**config.mk**
```make
export PLATFORM = asap7
export DESIGN_NAME = control_sequencer_flat
export DESIGN_NICKNAME = d
export VERILOG_FILES = /design/src/rtl/control_sequencer_if.sv /design/src/rtl/control_sequencer.sv /design/src/flat_wrapper.sv
export SDC_FILE = /design/constraint.sdc
export NUM_CORES = 1
export LEC_CHECK = 0
export ABC_AREA = 1
export BUFFER_PORTS_ARGS = -buffer_cell BUFx4_ASAP7_75t_R
export CAP_MARGIN = 20
export CORE_MARGIN = 1
export CORE_UTILIZATION = 30
export CORNER = TC
export DETAILED_ROUTE_END_ITERATION = 8
export PLACE_DENSITY = 0.71
export REMOVE_ABC_BUFFERS = 1
export SLEW_MARGIN = 10
export SYNTH_ARGS = -nofsm -noshare
export SYNTH_HDL_FRONTEND = slang
export SYNTH_SLANG_ARGS = --single-unit
```
**constraint.sdc**
```tcl
# times in ps, capacitances in fF
create_clock -name clock -period 541 [get_ports clock]
set_input_delay 0 -clock clock [delete_from_list [all_inputs] [get_ports clock]]
set_output_delay 0 -clock clock [all_outputs]
set_load 1 [all_outputs]
```
**src/rtl/control_sequencer_if.sv**
```systemverilog
// Control interface between the hardwired sequencer and the CPU datapath.
// Carries the IR value from the datapath and every control strobe going back.
//   master : sequencer side (drives strobes, run, state; reads ir)
//   slave  : datapath side (drives ir; reads strobes)
interface control_sequencer_if #(
  parameter int SW = 4
);
  logic [31:0]   ir;
  logic          pci, pco, iri, iro, mari, maro, mdri, mdro;
  logic          mem_read, mem_write;
  logic          hii, hio, loi, loo, ryi, ryo, rzi, rzo;
  logic          csigno;
  logic          gra, grb, grc, rin, rout, baout;
  logic          incpc;
  logic          run;
  logic [SW-1:0] state;

  modport master (
    input  ir,
    output pci, pco, iri, iro, mari, maro, mdri, mdro,
    output mem_read, mem_write,
    output hii, hio, loi, loo, ryi, ryo, rzi, rzo,
    output csigno,
    output gra, grb, grc, rin, rout, baout,
    output incpc, run, state
  );

  modport slave (
    output ir,
    input  pci, pco, iri, iro, mari, maro, mdri, mdro,
    input  mem_read, mem_write,
    input  hii, hio, loi, loo, ryi, ryo, rzi, rzo,
    input  csigno,
    input  gra, grb, grc, rin, rout, baout,
    input  incpc, run, state
  );
endinterface

```
**src/rtl/control_sequencer.sv**
```systemverilog
// Hardwired Moore control unit for the CPU datapath.
// Runs a three-cycle fetch (T0-T2), decodes ir[31:27] from T3 onward, then a
// fixed per-opcode execute sequence before returning to T0. The halt opcode
// parks the machine in HALT until clear.
//   clock : system clock, rising edge
//   clear : asynchronous active-high reset to T0; strobes forced low while high
//   bus   : control interface (ir in; strobes, run, state out)
module control_sequencer #(
  parameter int OPW = 5,
  parameter int SW  = 4
) (
  input  logic                 clock,
  input  logic                 clear,
  control_sequencer_if.master  bus
);

  typedef enum logic [SW-1:0] {
    T0   = SW'(0),
    T1   = SW'(1),
    T2   = SW'(2),
    T3   = SW'(3),
    T4   = SW'(4),
    T5   = SW'(5),
    T6   = SW'(6),
    T7   = SW'(7),
    HALT = SW'(8)
  } state_t;

  typedef enum logic [OPW-1:0] {
    OP_LD   = OPW'(5'b00000),
    OP_LDI  = OPW'(5'b00001),
    OP_ST   = OPW'(5'b00010),
    OP_ADD  = OPW'(5'b00011),
    OP_SUB  = OPW'(5'b00100),
    OP_AND  = OPW'(5'b00101),
    OP_OR   = OPW'(5'b00110),
    OP_ADDI = OPW'(5'b01100),
    OP_NOP  = OPW'(5'b11010),
    OP_HALT = OPW'(5'b11011)
  } opcode_t;

  state_t         state_q, state_d;
  logic [OPW-1:0] opc;
  logic           is_alu, is_imm, is_mem;
  logic           unused_ir_bits;

  assign opc            = bus.ir[31 -: OPW];
  assign unused_ir_bits = ^bus.ir[31-OPW:0];

  assign is_alu = (opc == OP_ADD) || (opc == OP_SUB) || (opc == OP_AND) || (opc == OP_OR);
  // addi and ldi share T4/T5 with the ALU group but source C from the immediate
  assign is_imm = (opc == OP_ADDI) || (opc == OP_LDI);
  assign is_mem = (opc == OP_LD) || (opc == OP_ST);

  always_ff @(posedge clock or posedge clear) begin
    if (clear) state_q <= T0;
    else       state_q <= state_d;
  end

  assign bus.state = state_q;

  always_comb begin
    state_d       = state_q;
    bus.pci       = 1'b0;
    bus.pco       = 1'b0;
    bus.iri       = 1'b0;
    bus.iro       = 1'b0;
    bus.mari      = 1'b0;
    bus.maro      = 1'b0;
    bus.mdri      = 1'b0;
    bus.mdro      = 1'b0;
    bus.mem_read  = 1'b0;
    bus.mem_write = 1'b0;
    bus.hii       = 1'b0;
    bus.hio       = 1'b0;
    bus.loi       = 1'b0;
    bus.loo       = 1'b0;
    bus.ryi       = 1'b0;
    bus.ryo       = 1'b0;
    bus.rzi       = 1'b0;
    bus.rzo       = 1'b0;
    bus.csigno    = 1'b0;
    bus.gra       = 1'b0;
    bus.grb       = 1'b0;
    bus.grc       = 1'b0;
    bus.rin       = 1'b0;
    bus.rout      = 1'b0;
    bus.baout     = 1'b0;
    bus.incpc     = 1'b0;
    bus.run       = (state_q != HALT);

    // Strobe decode is suppressed while clear is asserted so the datapath sees
    // a quiet control bus during reset, even though state already reads T0.
    if (!clear) begin
      unique case (state_q)
        T0: begin
          bus.pco   = 1'b1;
          bus.mari  = 1'b1;
          bus.incpc = 1'b1;
          state_d   = T1;
        end
        T1: begin
          bus.mem_read = 1'b1;
          bus.mdri     = 1'b1;
          state_d      = T2;
        end
        T2: begin
          bus.mdro = 1'b1;
          bus.iri  = 1'b1;
          state_d  = T3;
        end
        T3: begin
          if (is_alu || (opc == OP_ADDI)) begin
            bus.grb  = 1'b1;
            bus.rout = 1'b1;
            bus.ryi  = 1'b1;
            state_d  = T4;
          end else if ((opc == OP_LDI) || is_mem) begin
            bus.grb   = 1'b1;
            bus.baout = 1'b1;
            bus.ryi   = 1'b1;
            state_d   = T4;
          end else if (opc == OP_HALT) begin
            state_d = HALT;
          end else begin
            state_d = T0;
          end
        end
        T4: begin
          if (is_alu) begin
            bus.grc  = 1'b1;
            bus.rout = 1'b1;
            bus.rzi  = 1'b1;
            state_d  = T5;
          end else if (is_imm || is_mem) begin
            bus.csigno = 1'b1;
            bus.rzi    = 1'b1;
            state_d    = T5;
          end else begin
            state_d = T0;
          end
        end
        T5: begin
          if (is_mem) begin
            bus.rzo  = 1'b1;
            bus.mari = 1'b1;
            state_d  = T6;
          end else if (is_alu || is_imm) begin
            bus.gra = 1'b1;
            bus.rin = 1'b1;
            bus.rzo = 1'b1;
            state_d = T0;
          end else begin
            state_d = T0;
          end
        end
        T6: begin
          if (opc == OP_LD) begin
            bus.mem_read = 1'b1;
            bus.mdri     = 1'b1;
            state_d      = T7;
          end else if (opc == OP_ST) begin
            // mem_read stays low so the MDR input mux selects the bus
            bus.gra  = 1'b1;
            bus.rout = 1'b1;
            bus.mdri = 1'b1;
            state_d  = T7;
          end else begin
            state_d = T0;
          end
        end
        T7: begin
          if (opc == OP_LD) begin
            bus.mdro = 1'b1;
            bus.gra  = 1'b1;
            bus.rin  = 1'b1;
          end else if (opc == OP_ST) begin
            bus.mem_write = 1'b1;
          end
          state_d = T0;
        end
        HALT: state_d = HALT;
        default: state_d = T0;
      endcase
    end
  end

endmodule

```
**src/flat_wrapper.sv**
```systemverilog
// flat-port wrapper written by rule: the top's interface ports become plain ports
module control_sequencer_flat 
#(
  parameter int OPW = 5,
  parameter int SW  = 4
)
  (clock, clear, bus_ir, bus_pci, bus_pco, bus_iri, bus_iro, bus_mari, bus_maro, bus_mdri, bus_mdro, bus_mem_read, bus_mem_write, bus_hii, bus_hio, bus_loi, bus_loo, bus_ryi, bus_ryo, bus_rzi, bus_rzo, bus_csigno, bus_gra, bus_grb, bus_grc, bus_rin, bus_rout, bus_baout, bus_incpc, bus_run, bus_state);
  control_sequencer_if #(.SW(SW)) bus_i ();
  input  logic clock;
  input  logic clear;
  input wire logic [$bits(bus_i.ir)-1:0] bus_ir;
  output wire logic [$bits(bus_i.pci)-1:0] bus_pci;
  output wire logic [$bits(bus_i.pco)-1:0] bus_pco;
  output wire logic [$bits(bus_i.iri)-1:0] bus_iri;
  output wire logic [$bits(bus_i.iro)-1:0] bus_iro;
  output wire logic [$bits(bus_i.mari)-1:0] bus_mari;
  output wire logic [$bits(bus_i.maro)-1:0] bus_maro;
  output wire logic [$bits(bus_i.mdri)-1:0] bus_mdri;
  output wire logic [$bits(bus_i.mdro)-1:0] bus_mdro;
  output wire logic [$bits(bus_i.mem_read)-1:0] bus_mem_read;
  output wire logic [$bits(bus_i.mem_write)-1:0] bus_mem_write;
  output wire logic [$bits(bus_i.hii)-1:0] bus_hii;
  output wire logic [$bits(bus_i.hio)-1:0] bus_hio;
  output wire logic [$bits(bus_i.loi)-1:0] bus_loi;
  output wire logic [$bits(bus_i.loo)-1:0] bus_loo;
  output wire logic [$bits(bus_i.ryi)-1:0] bus_ryi;
  output wire logic [$bits(bus_i.ryo)-1:0] bus_ryo;
  output wire logic [$bits(bus_i.rzi)-1:0] bus_rzi;
  output wire logic [$bits(bus_i.rzo)-1:0] bus_rzo;
  output wire logic [$bits(bus_i.csigno)-1:0] bus_csigno;
  output wire logic [$bits(bus_i.gra)-1:0] bus_gra;
  output wire logic [$bits(bus_i.grb)-1:0] bus_grb;
  output wire logic [$bits(bus_i.grc)-1:0] bus_grc;
  output wire logic [$bits(bus_i.rin)-1:0] bus_rin;
  output wire logic [$bits(bus_i.rout)-1:0] bus_rout;
  output wire logic [$bits(bus_i.baout)-1:0] bus_baout;
  output wire logic [$bits(bus_i.incpc)-1:0] bus_incpc;
  output wire logic [$bits(bus_i.run)-1:0] bus_run;
  output wire logic [$bits(bus_i.state)-1:0] bus_state;
  assign bus_i.ir = bus_ir;
  assign bus_pci = bus_i.pci;
  assign bus_pco = bus_i.pco;
  assign bus_iri = bus_i.iri;
  assign bus_iro = bus_i.iro;
  assign bus_mari = bus_i.mari;
  assign bus_maro = bus_i.maro;
  assign bus_mdri = bus_i.mdri;
  assign bus_mdro = bus_i.mdro;
  assign bus_mem_read = bus_i.mem_read;
  assign bus_mem_write = bus_i.mem_write;
  assign bus_hii = bus_i.hii;
  assign bus_hio = bus_i.hio;
  assign bus_loi = bus_i.loi;
  assign bus_loo = bus_i.loo;
  assign bus_ryi = bus_i.ryi;
  assign bus_ryo = bus_i.ryo;
  assign bus_rzi = bus_i.rzi;
  assign bus_rzo = bus_i.rzo;
  assign bus_csigno = bus_i.csigno;
  assign bus_gra = bus_i.gra;
  assign bus_grb = bus_i.grb;
  assign bus_grc = bus_i.grc;
  assign bus_rin = bus_i.rin;
  assign bus_rout = bus_i.rout;
  assign bus_baout = bus_i.baout;
  assign bus_incpc = bus_i.incpc;
  assign bus_run = bus_i.run;
  assign bus_state = bus_i.state;
  control_sequencer #(.OPW(OPW), .SW(SW)) u_core (.clock(clock), .clear(clear), .bus(bus_i));
endmodule
```
==> results of run 1 <==
-- cells by family after synthesis --
| family | share of synthesized area |
|---|---|
| flops | 0.131 |
| buf+inv | 0.155 |
| compound gates | 0.195 |
| simple gates | 0.512 |
| other cells | 0.00755 |
-- area by class of cell --
type / instances / area share
well taps: 44 / 0.0834
clock buffers: 3 / 0.0142
inverters: 12 / 0.0398
tie cells: 12 / 0.0341
repair buffers: 30 / 0.197
multi-input cells: 74 / 0.533
flip-flops and latches: 4 / 0.0986
-- cells in the final DEF, fill, tap and decap left out --
cell type and n:
AND2x2 11, AND3x1 6, AND4x1 1, AO21x1 1
AO32x1 1, AOI21x1 8, AOI22x1 2, BUFx2 4
BUFx4 29, DFFASRHQNx1 4, INVx1 9, INVx2 1
INVx3 1, INVx4 1, NAND2x1 15, NAND2x2 1
NAND3x1 2, NAND3x2 1, NOR2x1 9, NOR2x2 3
NOR3x1 4, NOR3x2 1, OA21x2 1, OA22x2 1
OAI21x1 5, OR4x2 1, TIEHIx1 4, TIELOx1 8
-- worst max path at each step --
stage	to	cells past startpoint	slack, ps
4_1_cts	bus_gra	7	263
3_3_place_gp	bus_gra	7	302
3_5_place_dp	bus_gra	7	300
6_report	bus_gra	7	265
5_1_grt	bus_gra	7	251
2_1_floorplan	u_core.bus.state[2]	6	322
-- through the flow --
stage | instances | utilization | setup WS [ps] | total power [mW]
2_1_floorplan | 102 | - | 322 | 0.0395
3_3_place_gp | 175 | 0.413 | 302 | 0.0543
3_5_place_dp | 175 | 0.413 | 300 | 0.0546
4_1_cts | 179 | 0.421 | 263 | 0.0638
5_1_grt | 179 | 0.421 | 251 | 0.0664
6_report | 179 | 0.421 | 265 | 0.0630
-- worst min-delay path, stage by stage --
cell,delay [ps]
BUFx2,13
BUFx4,31
AOI22x1,13
-- report_power, final --
group          leakage [nW]  switching (mW)  total [mW]  internal, mW
combinational          12.9          0.0210      0.0400        0.0189
sequential            0.640         0.00416      0.0143        0.0101
clock                 0.205         0.00320     0.00876       0.00556
total                  13.8          0.0284      0.0630        0.0346
-- per-layer routing --
layer / vias to the layer above / wire (um) / GRT usage
M7: - / 0 / 0
M6: 0 / 0 / 0
M5: 0 / 12 / 0.0245
M4: 18 / 23 / 0.0203
M3: 61 / 109 / 0.0901
M2: 512 / 102 / 0.106
M1: 376 / - / -
==> flow_summary_export.csv, run 1 <==
group,metric,value,unit
place,gp_congestion,0.503,
setup_path,worstPathCellList,"INVx4 -> NOR2x2 -> NAND2x1 -> NOR3x1 -> NOR2x1 -> AOI21x1 -> BUFx4",
status,status,"finished, final reports clean",
setup_path,critical-path-top-delay-family,"simple AND/OR/NAND/NOR gates",
finish,fillerInstances,214,
setup_path,path_buf_inv,2,
sta,finalCritPeriodShare,0.510,
place,place_area,15.1,sq um
finish,largest_reg_flops,4,
synth,synth_top_area_share,0.131,
sta,finalHoldViolations,0,
setup_path,startpoint,"u_core.bus.state[3]",
floorplanning,num_rows,22,
global_route,grt-ovfl-total,0,
global_route,grt_pass1_vias,919,
drt,drt_iter0_markers,0,
floorplanning,initial_core_util,0.317,
hold_path,min_to,"u_core.bus.state[3]",
sta,setup-violations-final,0,
synth,synthArstFlopShare,1.00,
synth,syn_avg_cell_area,0.109,sq um
power,ir_drop,0.000718,V
setup_path,cp_max_fo,6,
power,powerDensity,4100,nW/um^2
hold_path,min_delay_path_depth,3,
clock_tree,clk-insertion-delay-late,34,ps
clock_tree,cts_hold_buffers,1,
floorplanning,dieArea,67.5,sq um
sta,max_freq,3630,MHz
synth,synth_top_area_cell,"DFFASRHQNx1",
setup_path,cp.arrival,276,ps
sta,setup_tns,0,ps
sta,rsz0062_at_grt,"false",
place,port_buffers,29,
drt,totalWireLength,248,um
drt,num_vias,967,
drt,ant_nets,0,
clock_tree,cts_num_sinks,4,
finish,design_area,15.4,sq um
floorplanning,fp.coreArea,36.6,sq um
finish,layout-drive-gt1-share,0.415,
sta,finalMaxSlewViolations,0,
sta,tightestPinTransition,73.3,ps
sta,fin_skew,1.09,ps
setup_path,end_kind,"primary output",
floorplanning,fp.dieH,8.22,um
drt,avgRoutedWirePerCell,1.39,um
sta,slew_headroom,0.771,
clock_tree,clk_pin_slew,9,ps
global_route,grt_max_degree,17,
setup_path,cp_data_required_time,541,ps
run,cap_violations,0,
hold_path,hp-class,"in -> reg",
hold_path,min-delay-start,"clear",
floorplanning,die_w,8.22,um
synth,synth_cells,106,
clock_tree,cts_buffers,3,
synth,synth_ff_type,"DFFASRHQNx1",
clock_tree,cts_resized,0,
synth,yosysUniqueCellTypes,29,
synth,ys_ff_latch,4,
synth,netlist_area,11.6,sq um
drt,drc,0,
power,leakage,13.8,nW
setup_path,r2r_start,"u_core.bus.state[3]",
setup_path,crit_type,"reg -> out",
setup_path,r2r_slack,312,ps
synth,ys_warn_count,1,
place,hpwl,219,um
finish,multi_input_area,8.19,sq um
clock_tree,cts_max_level,1,
global_route,grt_pass1_wl,417,um
drt,drtPass1Iterations,1,
clock_tree,cts-root-buf,"BUFx2",
finish,nets,171,
finish,diodes,0,
synth,synth-seq-area-share,0.131,
floorplanning,io_pins,65,
sta,min_period,276,ps
drt,vias_per_cell,5.40,
setup_path,reg2reg_depth,6,
setup_path,crit_slowest_cell,"DFFASRHQNx1",
finish,syn_to_final_growth,32.7,%
clock_tree,cts_setup_buffers,0,
synth,yosysMostFrequentCell,"NAND2x1",
sta,fin_hold_ws,13.2,ps
finish,regArea,1.52,sq um
clock_tree,cts_tree,"done",
clock_tree,clockBufferDepth,2,
synth,yosys-top-cells-area,"DFFASRHQNx1, NAND2x1, AND2x2, AOI21x1, BUFx2",
setup_path,timing.rr.end,"u_core.bus.state[2]",
synth,synthTopCellsByCount,"NAND2x1, AND2x2, BUFx2",
global_route,grt_use_total,0.0488,
setup_path,start_kind,"flop",
setup_path,max_stage_delay,80,ps
(Power assumes the default switching activity.)
==> run 2, diff against run 1 <==
==> constraint.sdc (replaced) <==
# times in ps, capacitances in fF
create_clock -name clock -period 270 [get_ports clock]
set_input_delay 0 -clock clock [delete_from_list [all_inputs] [get_ports clock]]
set_output_delay 0 -clock clock [all_outputs]
set_load 1 [all_outputs]
==> run 2 against run 1 <==
Net effect: largest cell class unchanged; via count increased by 2.3%; critical path depth unchanged; setup slack got worse by 250 ps; clock skew about the same.
==> flow_summary_export.csv, run 2 (synthesis results as in run 1) <==
group,metric,value,unit
status,status,"finished, final reports clean",
setup_path,cp.arrival,259,ps
setup_path,start_kind,"flop",
sta,worst_slack,11.3,ps
clock_tree,clockBufferDepth,2,
sta,rsz0062_at_grt,"false",
finish,final_common_cell,"BUFx4",
sta,setup-violations-final,0,
drt,drtPass1Iterations,1,
hold_path,min_to,"u_core.bus.state[3]",
hold_path,min_delay_path_depth,3,
setup_path,r2r_start,"u_core.bus.state[1]",
power,powerDensity,8610,nW/um^2
global_route,grt-ovfl-total,0,
clock_tree,cts_buffers,3,
finish,syn_to_final_growth,38.5,%
drt,num_vias,989,
power,power.switching,60.4,uW
sta,finalMaxSlewViolations,0,
floorplanning,num_rows,22,
place,place_area,15.1,sq um
drt,avgRoutedWirePerCell,1.39,um
floorplanning,die_w,8.22,um
finish,final-instance-count-excl-fill,185,
sta,min_period,259,ps
floorplanning,fp.coreArea,36.6,sq um
global_route,grt_max_degree,17,
setup_path,cp_data_required_time,270,ps
power,clockPowerShare,0.127,
sta,max_freq,3870,MHz
place,hpwl,219,um
floorplanning,dieArea,67.5,sq um
drt,drc,0,
drt,drt_iter0_markers,0,
drt,totalWireLength,257,um
clock_tree,cts-root-buf,"BUFx2",
sta,fin_skew,1.13,ps
setup_path,reg2reg_depth,6,
finish,largest_reg_flops,4,
global_route,grt_use_total,0.0497,
setup_path,end_kind,"primary output",
sta,setup_tns,0,ps
floorplanning,io_pins,65,
finish,fillerInstances,212,
clock_tree,cts_max_level,1,
setup_path,cp_max_fo,4,
power,sequentialPowerShare,0.186,
drt,ant_nets,0,
sta,tightestPinTransition,74.1,ps
setup_path,startpoint,"u_core.bus.state[2]",
power,combinationalPowerShare,0.686,
clock_tree,cts_tree,"done",
power,internal_power,77.9,uW
global_route,grt_pass1_vias,941,
finish,layout-drive-gt1-share,0.461,
finish,final_cell_mix,"BUFx4, NAND2x1, AND2x2",
place,gp_congestion,0.503,
hold_path,hp-class,"in -> reg",
setup_path,r2r_slack,46,ps
sta,finalHoldViolations,0,
finish,design_area,16.1,sq um
place,post-place-cells,175,
setup_path,timing.rr.end,"u_core.bus.state[2]",
drt,vias_per_cell,5.35,
clock_tree,cts_num_sinks,4,
clock_tree,clk_pin_slew,9,ps
place,pre_cts_slack,29.3,ps
hold_path,min-delay-start,"clear",
power,ir_drop,0.00156,V
clock_tree,clk-insertion-delay-late,34,ps
place,port_buffers,29,
setup_path,crit_type,"reg -> out",
power,swShare,0.437,
global_route,grt_pass1_wl,426,um
sta,slew_headroom,0.768,
run,cap_violations,0,
floorplanning,fp.dieH,8.22,um
finish,diodes,0,
finish,nets,177,
floorplanning,initial_core_util,0.317,
power,leakage,14.9,nW
sta,finalCritPeriodShare,0.958,
-- run 2: how the worst max path moves through the flow --
stage                          endpoint  slack [ps]
floorplan           u_core.bus.state[2]          51
detailed placement              bus_gra          29
global placement                bus_gra          31
global route               bus_mem_read         0.2
finish                     bus_mem_read          11
CTS                             bus_gra           5
-- run 2: what timing repair did --
| action | CTS | global route |
|---|---|---|
| endpoints found under the hold margin | 5 | 0 |
| endpoints found under the setup margin | 4 | 5 |
| gates resized for setup | 1 | 3 |
| setup buffers | 3 | 3 |
| pin swaps | 0 | 2 |
| hold buffers | 1 | 0 |
-- run 2: layout make-up --
type                            instances  area [sq um]  share of cell area
Tie cell                               12         0.525              0.0327
Inverter                               12         0.627              0.0391
Timing Repair Buffer                   36          3.56               0.222
Tap cell                               44          1.28              0.0799
Multi-Input combinational cell         74          8.33               0.519
Clock buffer                            3         0.219              0.0136
Sequential cell                         4          1.52              0.0945
-- run 2: metrics by stage --
stage / util / hold WS [ps] / power, mW
after floorplan: - / -10.1 / 0.0791
after global placement: 0.413 / 33.0 / 0.109
after detailed placement: 0.413 / 33.6 / 0.109
after CTS: 0.429 / 13.1 / 0.134
after global routing: 0.439 / 13.8 / 0.145
final: 0.439 / 13.4 / 0.138
-- run 2: power groups by stage --
stage | clock (mW) | sequential (mW) | combinational [mW]
after floorplan | 0 | 0.0281 | 0.0510
after global placement | 0 | 0.0287 | 0.0801
after detailed placement | 0 | 0.0289 | 0.0805
after CTS | 0.0180 | 0.0256 | 0.0909
after global routing | 0.0198 | 0.0262 | 0.0995
final | 0.0176 | 0.0258 | 0.0949
-- run 2: routing by layer --
layer  GRT usage  wire length [um]
M2         0.108               103
M3        0.0920               117
M7             0                 0
M6             0                 0
M5        0.0245                12
M4        0.0203                23
-- run 2: worst max-delay path, stage by stage (launching register included) --
cell and delay (ps):
DFFASRHQNx1 73, NAND2x1 27, INVx1 21, NAND2x1 23, OAI21x1 20, NAND2x1 21, AOI21x1 12, BUFx4 27
==> run 3, diff against run 2 <==
--- a/config.mk
+++ b/config.mk
@@ -6,13 +6,13 @@
 export NUM_CORES = 1
 export LEC_CHECK = 0
 export ABC_AREA = 1
-export BUFFER_PORTS_ARGS = -buffer_cell BUFx4_ASAP7_75t_R
+export BUFFER_PORTS_ARGS = -buffer_cell BUFx2_ASAP7_75t_R
 export CAP_MARGIN = 20
 export CORE_MARGIN = 1
-export CORE_UTILIZATION = 30
+export CORE_UTILIZATION = 35
 export CORNER = TC
 export DETAILED_ROUTE_END_ITERATION = 8
-export PLACE_DENSITY = 0.71
+export PLACE_DENSITY = 0.79
 export REMOVE_ABC_BUFFERS = 1
 export SLEW_MARGIN = 10
 export SYNTH_ARGS = -nofsm -noshare
==> run 3 against run 2 <==
Net effect: clock skew is 0.33 ps higher; via count fell by 3.2%; non-clock buffer count decreased by 1; combinational power shrank 13%; sequential share of layout area up 0.68 points; fmax is 0.63% lower; register-to-register slack hardly changed; count of clock-buffer cells in the layout unchanged; setup slack got worse by 1.6 ps.
==> flow_summary_export.csv, run 3 (synthesis results as in run 1) <==
group,metric,value,unit
status,status,"finished, final reports clean",
sta,slew_headroom,0.768,
clock_tree,cts_num_sinks,4,
power,internal_power,66.4,uW
clock_tree,clk-insertion-delay-late,35,ps
finish,final_cell_mix,"BUFx2, NAND2x1, AND2x2",
setup_path,cp.arrival,260,ps
sta,setup-violations-final,0,
power,powerDensity,8460,nW/um^2
finish,design_area,15.0,sq um
floorplanning,initial_core_util,0.357,
sta,min_period,260,ps
clock_tree,cts_tree,"done",
floorplanning,fp.dieH,7.75,um
power,p_total,127,uW
finish,diodes,0,
power,combinationalPowerShare,0.650,
global_route,grt_use_total,0.0531,
sta,finalHoldViolations,0,
floorplanning,num_rows,21,
setup_path,max_stage_delay,76,ps
finish,syn_to_final_growth,29.2,%
sta,worst_slack,9.69,ps
setup_path,cp_max_fo,4,
place,place_area,14.2,sq um
global_route,grt_pass1_vias,981,
hold_path,hp-class,"in -> reg",
setup_path,critPathMostFrequentCell,"NAND2x1",
finish,layout-drive-gt1-share,0.443,
global_route,grt_max_degree,17,
sta,max_freq,3840,MHz
floorplanning,die_w,7.75,um
power,sequentialPowerShare,0.204,
power,swShare,0.476,
sta,setup_tns,0,ps
sta,finalMaxSlewViolations,0,
clock_tree,cts_max_level,1,
setup_path,cp_data_required_time,270,ps
global_route,grt_pass1_wl,411,um
place,pre_cts_slack,32.5,ps
sta,fin_skew,1.45,ps
finish,postLayoutCoreUtil,0.461,
clock_tree,cts-root-buf,"BUFx2",
setup_path,crit_slowest_cell,"DFFASRHQNx1",
place,post-place-cells,173,
drt,avgRoutedWirePerCell,1.37,um
clock_tree,clockBufferDepth,2,
drt,drt_iter0_markers,8,
drt,totalWireLength,249,um
drt,drtPass1Iterations,2,
power,ir_drop,0.00303,V
setup_path,worstPathCellList,"NAND2x1 -> INVx1 -> NAND2x1 -> OAI21x1 -> NAND2x1 -> AOI21x1 -> BUFx2",
drt,ant_nets,0,
finish,largest_reg_flops,4,
place,hpwl,214,um
power,power.switching,60.3,uW
finish,nets,176,
place,gp_congestion,0.512,
run,cap_violations,0,
global_route,grt-ovfl-total,0,
finish,fillerInstances,209,
sta,finalCritPeriodShare,0.964,
sta,rsz0062_at_grt,"false",
setup_path,end_kind,"primary output",
finish,final_common_cell,"BUFx2",
clock_tree,cts_buffers,3,
power,clockPowerShare,0.146,
floorplanning,fp.coreArea,32.5,sq um
clock_tree,clk_pin_slew,9,ps
floorplanning,dieArea,60.1,sq um
drt,vias_per_cell,5.26,
setup_path,start_kind,"flop",
drt,drc,0,
sta,tightestPinTransition,74.2,ps
floorplanning,io_pins,65,
finish,final-instance-count-excl-fill,182,
drt,num_vias,957,
setup_path,crit_type,"reg -> out",
place,port_buffers,29,
sta,fin_hold_ws,14.3,ps
power,leakage,12.3,nW
-- run 3: cell count changes in the layout (fill, tap and decap cells not counted) --
cell	previous run	this run
AND3x1	5	6
BUFx4	29	0
AND3x2	1	0
INVx1	8	9
BUFx2	4	33
BUFx3	6	5
AND2x2	10	11
INVx2	2	1
AND2x4	1	0
-- run 3: power by group through the flow --
stage,sequential (mW),clock (mW),combinational [mW]
floorplan,0.0281,0,0.0510
global placement,0.0289,0,0.0714
detailed placement,0.0291,0,0.0718
CTS,0.0270,0.0189,0.0782
global route,0.0263,0.0200,0.0865
finish,0.0259,0.0185,0.0823
-- run 3: critical path: cells and delay by family (launching register included) --
kind / cells / cell delay, ps
simple gates: 3 / 71
buf+inv: 2 / 45
flops: 1 / 76
compound gates: 2 / 32
-- run 3: worst paths after layout --
path	start	end	slack, ps	cells past startpoint
setup / recovery	u_core.bus.state[3]	bus_mem_read	10	7
hold / removal	clear	u_core.bus.state[3]	14	3
setup reg to reg	u_core.bus.state[1]	u_core.bus.state[2]	45	6
hold reg to reg	u_core.bus.state[0]	u_core.bus.state[0]	83	3
max in group asynchronous	clear	u_core.bus.state[3]	232	3
min in group asynchronous	clear	u_core.bus.state[2]	16	3
-- run 3: final cells by class --
type                            count  area (sq um)  share of cell area
Tie cell                           12         0.525              0.0351
Timing Repair Buffer               35          2.62               0.175
Tap cell                           42          1.22              0.0818
Multi-Input combinational cell     74          8.25               0.551
Inverter                           12         0.612              0.0409
Clock buffer                        3         0.219              0.0146
Sequential cell                     4          1.52               0.101
-- run 3: timing repair --
action | CTS | global route
endpoints found under the hold margin | 3 | 0
pin swaps | 0 | 1
setup buffers | 2 | 3
setup endpoints to repair | 3 | 4
gates resized for setup | 0 | 1
hold buffers | 1 | 0
-- run 3: layer usage --
layer	track usage	vias up	wire [um]
M1	-	386	-
M2	0.101	484	80
M3	0.117	61	134
M4	0.0119	26	18
M5	0.0291	0	16
M6	0	0	0
M7	0	-	0
